===== config.mk =====
export PLATFORM = asap7
export DESIGN_NAME = hififo_read_request
export DESIGN_NICKNAME = d
export VERILOG_FILES = /design/src/rtl/hififo_pkg.sv /design/src/rtl/hififo_rr_arbiter.sv /design/src/rtl/hififo_read_request.sv
export SDC_FILE = /design/constraint.sdc
export NUM_CORES = 2
export LEC_CHECK = 0
export BUFFER_PORTS_ARGS = -buffer_cell BUFx2_ASAP7_75t_R
export CORE_MARGIN = 0.5
export CORE_UTILIZATION = 40
export CORNER = TC
export DETAILED_ROUTE_END_ITERATION = 8
export PLACE_DENSITY = 0.6
export SKIP_LAST_GASP = 1
export SYNTH_ARGS = -nofsm -noshare
export SYNTH_HDL_FRONTEND = slang
export SYNTH_SLANG_ARGS = --single-unit

===== constraint.sdc =====
# times in ps, capacitances in fF
create_clock -name clock -period 840 [get_ports clock]
set_input_delay 168 -clock clock [delete_from_list [all_inputs] [get_ports clock]]
set_output_delay 168 -clock clock [all_outputs]
set_load 0.5 [all_outputs]

===== src/rtl/hififo_pkg.sv =====
// Shared constants and helpers for the from-PC FIFO read-request path:
// TLP header fields, block size, tag layout and read-request FSM states.
package hififo_pkg;

    localparam logic [2:0] FMT_3DW_NODATA = 3'b000;
    localparam logic [2:0] FMT_4DW_NODATA = 3'b001;
    localparam logic [4:0] TYPE_MEM       = 5'b00000;

    localparam int BLOCK_BYTES = 512;
    localparam int IDX_W       = 3;

    typedef enum logic [1:0] {
        IDLE,
        HDR0,
        HDR1
    } rdReqState_e;

    // Completion path and FIFO decode the tag as channel[7:3], block[2:0].
    function automatic logic [7:0] makeTag(input logic [4:0] chan, input logic [2:0] blk);
        return {chan, blk};
    endfunction

endpackage


===== src/rtl/hififo_rr_arbiter.sv =====
// Round-robin arbiter: combinational one-hot grant and index from the request
// vector, starting the search at a registered pointer that advances past each winner.
module hififo_rr_arbiter
    import hififo_pkg::*;
#(
    parameter int NCH = 8
) (
    input  logic             clock,
    input  logic             reset,
    input  logic [NCH-1:0]   req_i,
    input  logic             advance_i,
    input  logic [IDX_W-1:0] lastIdx_i,
    output logic [NCH-1:0]   grant_o,
    output logic [IDX_W-1:0] idx_o,
    output logic             any_o
);

    localparam logic [IDX_W:0] NCH_V = (IDX_W + 1)'(NCH);

    logic [IDX_W-1:0] ptr_q;
    logic [IDX_W-1:0] ptr_d;
    logic [IDX_W:0]   bestDist;

    // Distance from the pointer to channel c going forward around the ring.
    function automatic logic [IDX_W:0] ringDist(input logic [IDX_W:0] c, input logic [IDX_W:0] p);
        if (c >= p) begin
            return c - p;
        end
        return c + NCH_V - p;
    endfunction

    always_comb begin
        grant_o  = '0;
        idx_o    = '0;
        bestDist = NCH_V;
        for (int c = 0; c < NCH; c++) begin
            if (req_i[c] && (ringDist((IDX_W + 1)'(c), {1'b0, ptr_q}) < bestDist)) begin
                bestDist   = ringDist((IDX_W + 1)'(c), {1'b0, ptr_q});
                grant_o    = '0;
                grant_o[c] = 1'b1;
                idx_o      = IDX_W'(c);
            end
        end
    end

    assign any_o = |req_i;

    always_comb begin
        ptr_d = (lastIdx_i == IDX_W'(NCH - 1)) ? '0 : lastIdx_i + 1'b1;
    end

    always_ff @(posedge clock) begin
        if (reset) begin
            ptr_q <= '0;
        end else if (advance_i) begin
            ptr_q <= ptr_d;
        end
    end

endmodule


===== src/rtl/hififo_read_request.sv =====
// Per-channel read-request issuer: arbitrates channels round-robin and emits
// 2-beat PCIe MRd TLPs. Define HIFIFO_RDREQ_FORCE_4DW_EN to always use 4DW headers.
module hififo_read_request
    import hififo_pkg::*;
#(
    parameter int NCH      = 8,
    parameter int BLOCK_DW = 128
) (
    input  logic             clock,
    input  logic             reset,
    input  logic [15:0]      requester_id,
    input  logic [NCH-1:0]   req_valid,
    output logic [NCH-1:0]   req_ready,
    input  logic             addr_write,
    input  logic [2:0]       addr_channel,
    input  logic [63:0]      addr_data,
    input  logic [NCH-1:0]   chan_enable,
    output logic             tlp_valid,
    input  logic             tlp_ready,
    output logic [63:0]      tlp_data,
    output logic             tlp_last
);

    localparam logic [9:0]  LEN_DW    = 10'(BLOCK_DW);
    localparam logic [63:0] ADDR_STEP = 64'(BLOCK_BYTES);

    rdReqState_e state_q, state_d;

    logic [63:0]      addr_q [NCH];
    logic [2:0]       blk_q  [NCH];
    logic [IDX_W-1:0] chan_q;
    logic [63:0]      addrLat_q;
    logic [7:0]       tag_q;
    logic             is4dw_q;
    logic [NCH-1:0]   req_ready_q;
    logic [NCH-1:0]   readyNext;

    logic [NCH-1:0]   eligible;
    logic [NCH-1:0]   grant;
    logic [IDX_W-1:0] grantIdx;
    logic             anyGrant;
    logic             grantTake;
    logic             hdr1Accept;
    logic [63:0]      selAddr;
    logic [2:0]       selBlk;
    logic             wantFour;
    logic [31:0]      dw0;
    logic [31:0]      dw1;

    // A channel whose strobe is on the wire this cycle is not yet re-grantable.
    assign eligible = req_valid & chan_enable & ~req_ready_q;

    hififo_rr_arbiter #(
        .NCH (NCH)
    ) u_arb (
        .clock     (clock),
        .reset     (reset),
        .req_i     (eligible),
        .advance_i (hdr1Accept),
        .lastIdx_i (chan_q),
        .grant_o   (grant),
        .idx_o     (grantIdx),
        .any_o     (anyGrant)
    );

    always_comb begin
        selAddr = '0;
        selBlk  = '0;
        for (int c = 0; c < NCH; c++) begin
            if (grant[c]) begin
                selAddr |= addr_q[c];
                selBlk  |= blk_q[c];
            end
        end
    end

`ifdef HIFIFO_RDREQ_FORCE_4DW_EN
    assign wantFour = 1'b1;
`else
    assign wantFour = (selAddr[63:32] != 32'h0);
`endif

    always_comb begin
        dw0 = {(is4dw_q ? FMT_4DW_NODATA : FMT_3DW_NODATA), TYPE_MEM, 14'h0, LEN_DW};
        dw1 = {requester_id, tag_q, 4'hF, 4'hF};
    end

    always_comb begin
        state_d    = state_q;
        tlp_valid  = 1'b0;
        tlp_last   = 1'b0;
        tlp_data   = '0;
        grantTake  = 1'b0;
        hdr1Accept = 1'b0;
        case (state_q)
            IDLE: begin
                if (anyGrant) begin
                    grantTake = 1'b1;
                    state_d   = HDR0;
                end
            end
            HDR0: begin
                tlp_valid = 1'b1;
                tlp_data  = {dw1, dw0};
                if (tlp_ready) begin
                    state_d = HDR1;
                end
            end
            HDR1: begin
                tlp_valid = 1'b1;
                tlp_last  = 1'b1;
                tlp_data  = is4dw_q ? {addrLat_q[31:0], addrLat_q[63:32]}
                                    : {32'h0, addrLat_q[31:0]};
                if (tlp_ready) begin
                    hdr1Accept = 1'b1;
                    state_d    = IDLE;
                end
            end
            default: state_d = IDLE;
        endcase
    end

    always_comb begin
        readyNext = '0;
        if (hdr1Accept) begin
            readyNext[chan_q] = 1'b1;
        end
    end

    always_ff @(posedge clock) begin
        if (reset) begin
            state_q     <= IDLE;
            chan_q      <= '0;
            addrLat_q   <= '0;
            tag_q       <= '0;
            is4dw_q     <= 1'b0;
            req_ready_q <= '0;
        end else begin
            state_q     <= state_d;
            req_ready_q <= readyNext;
            if (grantTake) begin
                chan_q    <= grantIdx;
                addrLat_q <= selAddr;
                tag_q     <= makeTag({2'b00, grantIdx}, selBlk);
                is4dw_q   <= wantFour;
            end
        end
    end

    // A host address write beats the post-request increment on the same channel.
    always_ff @(posedge clock) begin
        for (int c = 0; c < NCH; c++) begin
            if (reset) begin
                addr_q[c] <= '0;
                blk_q[c]  <= '0;
            end else begin
                if (addr_write && (addr_channel == IDX_W'(c))) begin
                    addr_q[c] <= addr_data & ~64'h1FF;
                end else if (hdr1Accept && (chan_q == IDX_W'(c))) begin
                    addr_q[c] <= addr_q[c] + ADDR_STEP;
                end
                if (hdr1Accept && (chan_q == IDX_W'(c))) begin
                    blk_q[c] <= blk_q[c] + 3'd1;
                end
            end
        end
    end

    assign req_ready = req_ready_q;

endmodule


Word level (Yosys, flattened, before mapping) --
Memory sizes are Yosys's and may differ from the RTL's. Cells that the tools add are included.
Word-level totals: output and inout port bits 74, RAM bits 536, flip-flop bits (word level) 87, memories 2, bits in latches 0, memory bits (read-only) 0, logic and storage cells 339, input port bits 103
Operators by class: equal/unequal tests 19, multiply operators 0, mux-type cells 187, divide/modulo/power cells 0, order comparisons 17, add/sub/neg operators 32, shift operators 0, bitwise operators 42, reductions and logical operators 33
Memory list:
- addr_q | depth 8, bits a word 64, rd ports 8, clocked after Yosys merged registers in 0, wr ports 8, line hififo_read_request.sv:29 | logic [63:0] addr_q [NCH];
- blk_q | depth 8, bits a word 3, rd ports 8, clocked after Yosys merged registers in 0, wr ports 8, line hififo_read_request.sv:30 | logic [2:0] blk_q [NCH];
Operator list (number):
- 64-bit two-way mux | 25
- 64-bit by 10-bit adder with 64-bit output, second input constant | 8
- 64-bit bitwise OR | 7
- 64-bit case mux with 2 select lines | 1
- 4-bit two-way mux | 29
- 1-bit two-way mux | 98
- 3-bit two-way mux | 22
- 32-bit nonzero test | 1
- 4-bit < comparator | 7
- 4-bit by 3-bit subtractor with 4-bit output, first input constant | 7
- 3-bit by 1-bit adder with 3-bit output, second input constant | 9
- 1-bit logical AND | 25
- 3-bit == test, second input constant | 8
- 1-bit bitwise OR | 24
- 3-bit bitwise OR | 7
- 8-bit AND | 2
- 3-bit by 3-bit subtractor with 4-bit output, first input constant | 4
- 3-bit by 2-bit == test with 1-bit output, second input constant | 4
- 2-bit two-way mux | 6
- 3-bit >= comparator, first input constant | 3
- 8-bit two-way mux | 1
- 8-bit NOT | 1
- 8-bit OR reduction | 1
- 1-bit by 3-bit subtractor with 4-bit output, first input constant | 2
- 20 further kinds | 28

Logic depth before layout (Yosys ltp) --
word-level depth 57, depth in mapped cells 24, depth with buffers taken out 18

By module --
A second synthesis with hierarchy kept.
Second synthesis, totals: cells, all modules 4517, area total of the unflattened synthesis 525.026 µm²
Modules (own cells, without submodules):
- hififo_read_request | area an instance 507.384 µm², instances 1, sequential area each 156.298 µm², cells each 4356
- hififo_rr_arbiter | area an instance 17.642 µm², instances 1, sequential area each 0.875 µm², cells each 161

Least setup slack after synthesis --
No wires, ideal clock.
path type register to register, from memory addr_q[6][9], in the netlist addr_q[1][137], to memory addr_q[6][63], in the netlist addr_q[1][191], setup time 19.5 ps, path slack -39.3 ps, clock period less this slack 879.3 ps, cell stages (with the launch flop) 20, required time 820.5 ps, path buffers 1, arrival 859.8 ps, cells stage by stage DFFHQNx1 OR5x1 OR5x1 BUFx2 OR5x1 OR5x1 OR5x1 OR5x1 OR5x1 OR3x1 OR4x1 OR4x1 OR2x2 OR3x1 OR3x1 OR3x1 OR2x2 NOR2x1 AO32x1 AO21x1
RTL lines (line):
- from (decl) | hififo_read_request.sv:29

==> run metrics <==
Pwr Density=3280 nW/um2; Max Cap Viol=0; Synth Warn #=1; final wirelength=17200 um; core region area=1250 um2; clock skew=13.4 ps; Top Ports=177; Worst-Margin Slew=280 ps; vias in the first global route=36734; total chip power=1.77 mW; Worst-Skew Late Latency=101 ps; area grow syn2layout=7.05%; CP Max Fanout=6; FF/Latch Area=157 um2; post-synth cell types=37; worst hold path class=register to register; status=finished clean; clock period minus worst slack=833 ps; Setup crit start=addr_q[1][11]; drt wl/cell=3.60 um; unrepaired setup endpoints after global routing=true; Clock Pin Slew Worst Setup and Hold Paths=20 ps; Clock Sinks=539; sequential area share after synthesis=0.311; filler cell count in the final layout=6542; Num CTS Buffers=34; GRT Total Usage=0.147; slowest CP cell=OR5x1; routability cong.=0.633; CTS tree=built; dpl hpwl=13000 um; final setup fails=0; syn avg cell area=0.117 um2; R2R Path Start=addr_q[1][11]; crit-path cells=OR3x1 > OR5x1 > OR5x1 > OR2x2 > OR4x1 > OR2x2 > OR3x1 > OR5x1 > OR5x1 > OR3x1 > OR2x2 > OR4x1 > OR3x1 > OR3x2 > OR4x1 > INVx1 > AND4x1 > AO221x1; initial core utilization=0.403; share of cells above drive strength 1=0.244; Buffers on Ports=167; Non-Filler Instances=4790; Slew headroom=0.126; first-pass GRT wire length=24000 um; pin count of the biggest net entering global routing=104; hold buffer count at CTS=0; Startpoint Class=register; Remaining DRCs=0; Tcrit/Tclk final=0.992; final hold vios=0; Critical Path RT=919 ps; H-tree depth=2; Final nets=4541; Pleak=518 nW; number of vias per cell=9.45; post-route ant nets=0; Root Buffer=BUFx8; Antenna diodes=0; Syn Inst Count=4307; Iteration-0 DRC Markers=1466; multi-input logic area=299 um2; Chip Width=36.6 um; die area=1340 um2; Max VDD drop=1.66 mV; syn_nets=4410; highest clock rate=1200 MHz; Yosys reg bits=539; Max Root-Sink Buffers=3; Worst path max stage delay=63 ps; synthesized cell area=506 um2; Setup crit end kind=register; Die Span Y=36.6 um; Arr. time, crit path=912 ps; critical path class=register to register; dpl cells=4713; Vias=45261; remaining global-route overflow=0; hold_sp=addr_q[1][114]; First-pass DRT Iterations=6; Final Max Tran Viols=0; row cnt=131
area by class of cell:
| cell class | instances | share of cell area |
|---|---|---|
| multi-input combinational | 2869 | 0.553 |
| sequential | 539 | 0.290 |
| timing repair buffer | 439 | 0.0694 |
| inverter | 555 | 0.0449 |
| clock buffer | 47 | 0.0223 |
| tap | 328 | 0.0177 |
| clock inverter | 13 | 0.00258 |
Yosys cell counts:
cell type / number / area (um2)
AND4x1: 29 / 2.96
AO222x2: 19 / 3.32
AOI221x1: 3 / 0.612
XOR2x2: 30 / 4.81
AND2x2: 79 / 6.91
DFFHQNx1: 539 / 157
OR3x1: 293 / 25.6
AOI22x1: 18 / 2.62
AO21x1: 619 / 54.2
OA21x2: 95 / 9.70
OA222x2: 32 / 5.60
AOI211x1: 5 / 0.875
OR4x1: 113 / 11.5
NOR2x1: 152 / 13.3
OAI21x1: 125 / 14.6
AO31x2: 4 / 0.933
OR5x1: 60 / 7.00
OR2x2: 111 / 9.71
XNOR2x2: 39 / 6.25
AOI21x1: 33 / 3.85
NOR3x1: 4 / 0.642
NAND3x1: 6 / 0.962
AND5x1: 3 / 0.350
INVx1: 555 / 24.3
OAI22x1: 35 / 5.10
NAND2x1: 191 / 16.7
OA31x2: 3 / 0.656
OA33x2: 5 / 0.729
AO211x2: 5 / 1.17
AO22x1: 74 / 9.71
AO221x1: 113 / 16.5
AND3x1: 162 / 14.2
OA211x2: 137 / 16.0
AO32x1: 250 / 29.2
AO33x2: 2 / 0.292
OA22x2: 20 / 2.92
BUFx2: 344 / 25.1
layer usage:
| metal | wire length (um) | vias up | global-route usage | share of wire |
|---|---|---|---|---|
| M4 | 2250 | 296 | 0.0394 | 0.13 |
| M7 | 0 | - | 0 | 0 |
| M5 | 375 | 4 | 0.0224 | 0.022 |
| M6 | 7 | 0 | 0 | 0.00041 |
| M3 | 8520 | 3725 | 0.306 | 0.49 |
| M1 | - | 16048 | - | - |
| M2 | 6080 | 25188 | 0.344 | 0.35 |
critical path, delay by kind of cell (launching register included):
kind	cells	cell delay, ps
AND/OR/NAND/NOR	16	715
flip-flops	1	55
AO/OA/AOI/OAI	1	21
buffers and inverters	1	16
flip-flops by register name, indices dropped and copies added (netlist names):
name and count:
u_arb.ptr_q 3, tag_q 3, addr_q 440, addrLat_q 55, state_q 2, chan_q 3, req_ready 8, blk_q 24
is4dw_q 1
where the power goes:
group	internal [mW]	leakage, nW	total, mW	switching [mW]
clock	0.307	20.0	0.609	0.302
combinational	0.137	379	0.308	0.170
sequential	0.811	119	0.857	0.0458
cell families (layout without fill, tap and decap cells):
group                  count (synthesis)  after routing  share of synthesized area
flip-flops                           539            539                      0.311
XOR/XNOR                              69             69                     0.0219
AND/OR/NAND/NOR                     1203           1203                      0.217
buffers and inverters                899           1054                     0.0976
AO/OA/AOI/OAI                       1597           1597                      0.353
path summary, 6_finish.rpt:
path / to / slack, ps / depth (start not counted)
worst max register to register: addr_q[1][63] / 7 / 18
worst min-delay path: addr_q[1][114] / 62 / 1
worst min register to register: addr_q[1][114] / 62 / 1
worst max-delay path: addr_q[1][63] / 7 / 18
stage by stage:
stage / cell area, um2 / hold WS, ps / utilization / setup WS [ps] / TNS (ps)
6_report: 542 / 62.2 / 0.432 / 7.10 / 0
3_3_place_gp: 527 / 61.3 / 0.420 / -40.6 / -383
5_1_grt: 542 / 63.2 / 0.432 / -2.12 / -2.46
2_1_floorplan: 506 / 53.9 / - / -17.9 / -46.0
4_1_cts: 540 / 61.6 / 0.430 / 1.56 / 0
3_5_place_dp: 527 / 61.6 / 0.420 / -40.0 / -359
timing repair:
item,CTS,global route
endpoints found under the setup margin,1,11
pin swaps,1,21
gates cloned,0,0
gates resized for setup,0,5
hold endpoints to repair,0,0
setup buffers,0,17
cell usage in the layout, fill, tap and decap left out, types with 95 or more instances in the layout:
cell type  count
AND3x1       162
AO21x1       619
AO221x1      113
AO32x1       250
BUFx2        172
BUFx3        245
DFFHQNx1     539
INVx1        554
NAND2x1      191
NOR2x1       152
OA211x2      137
OA21x2        95
OAI21x1      125
OR2x2        111
OR3x1        288
OR4x1        112
Power figures use the tool's default switching activity.
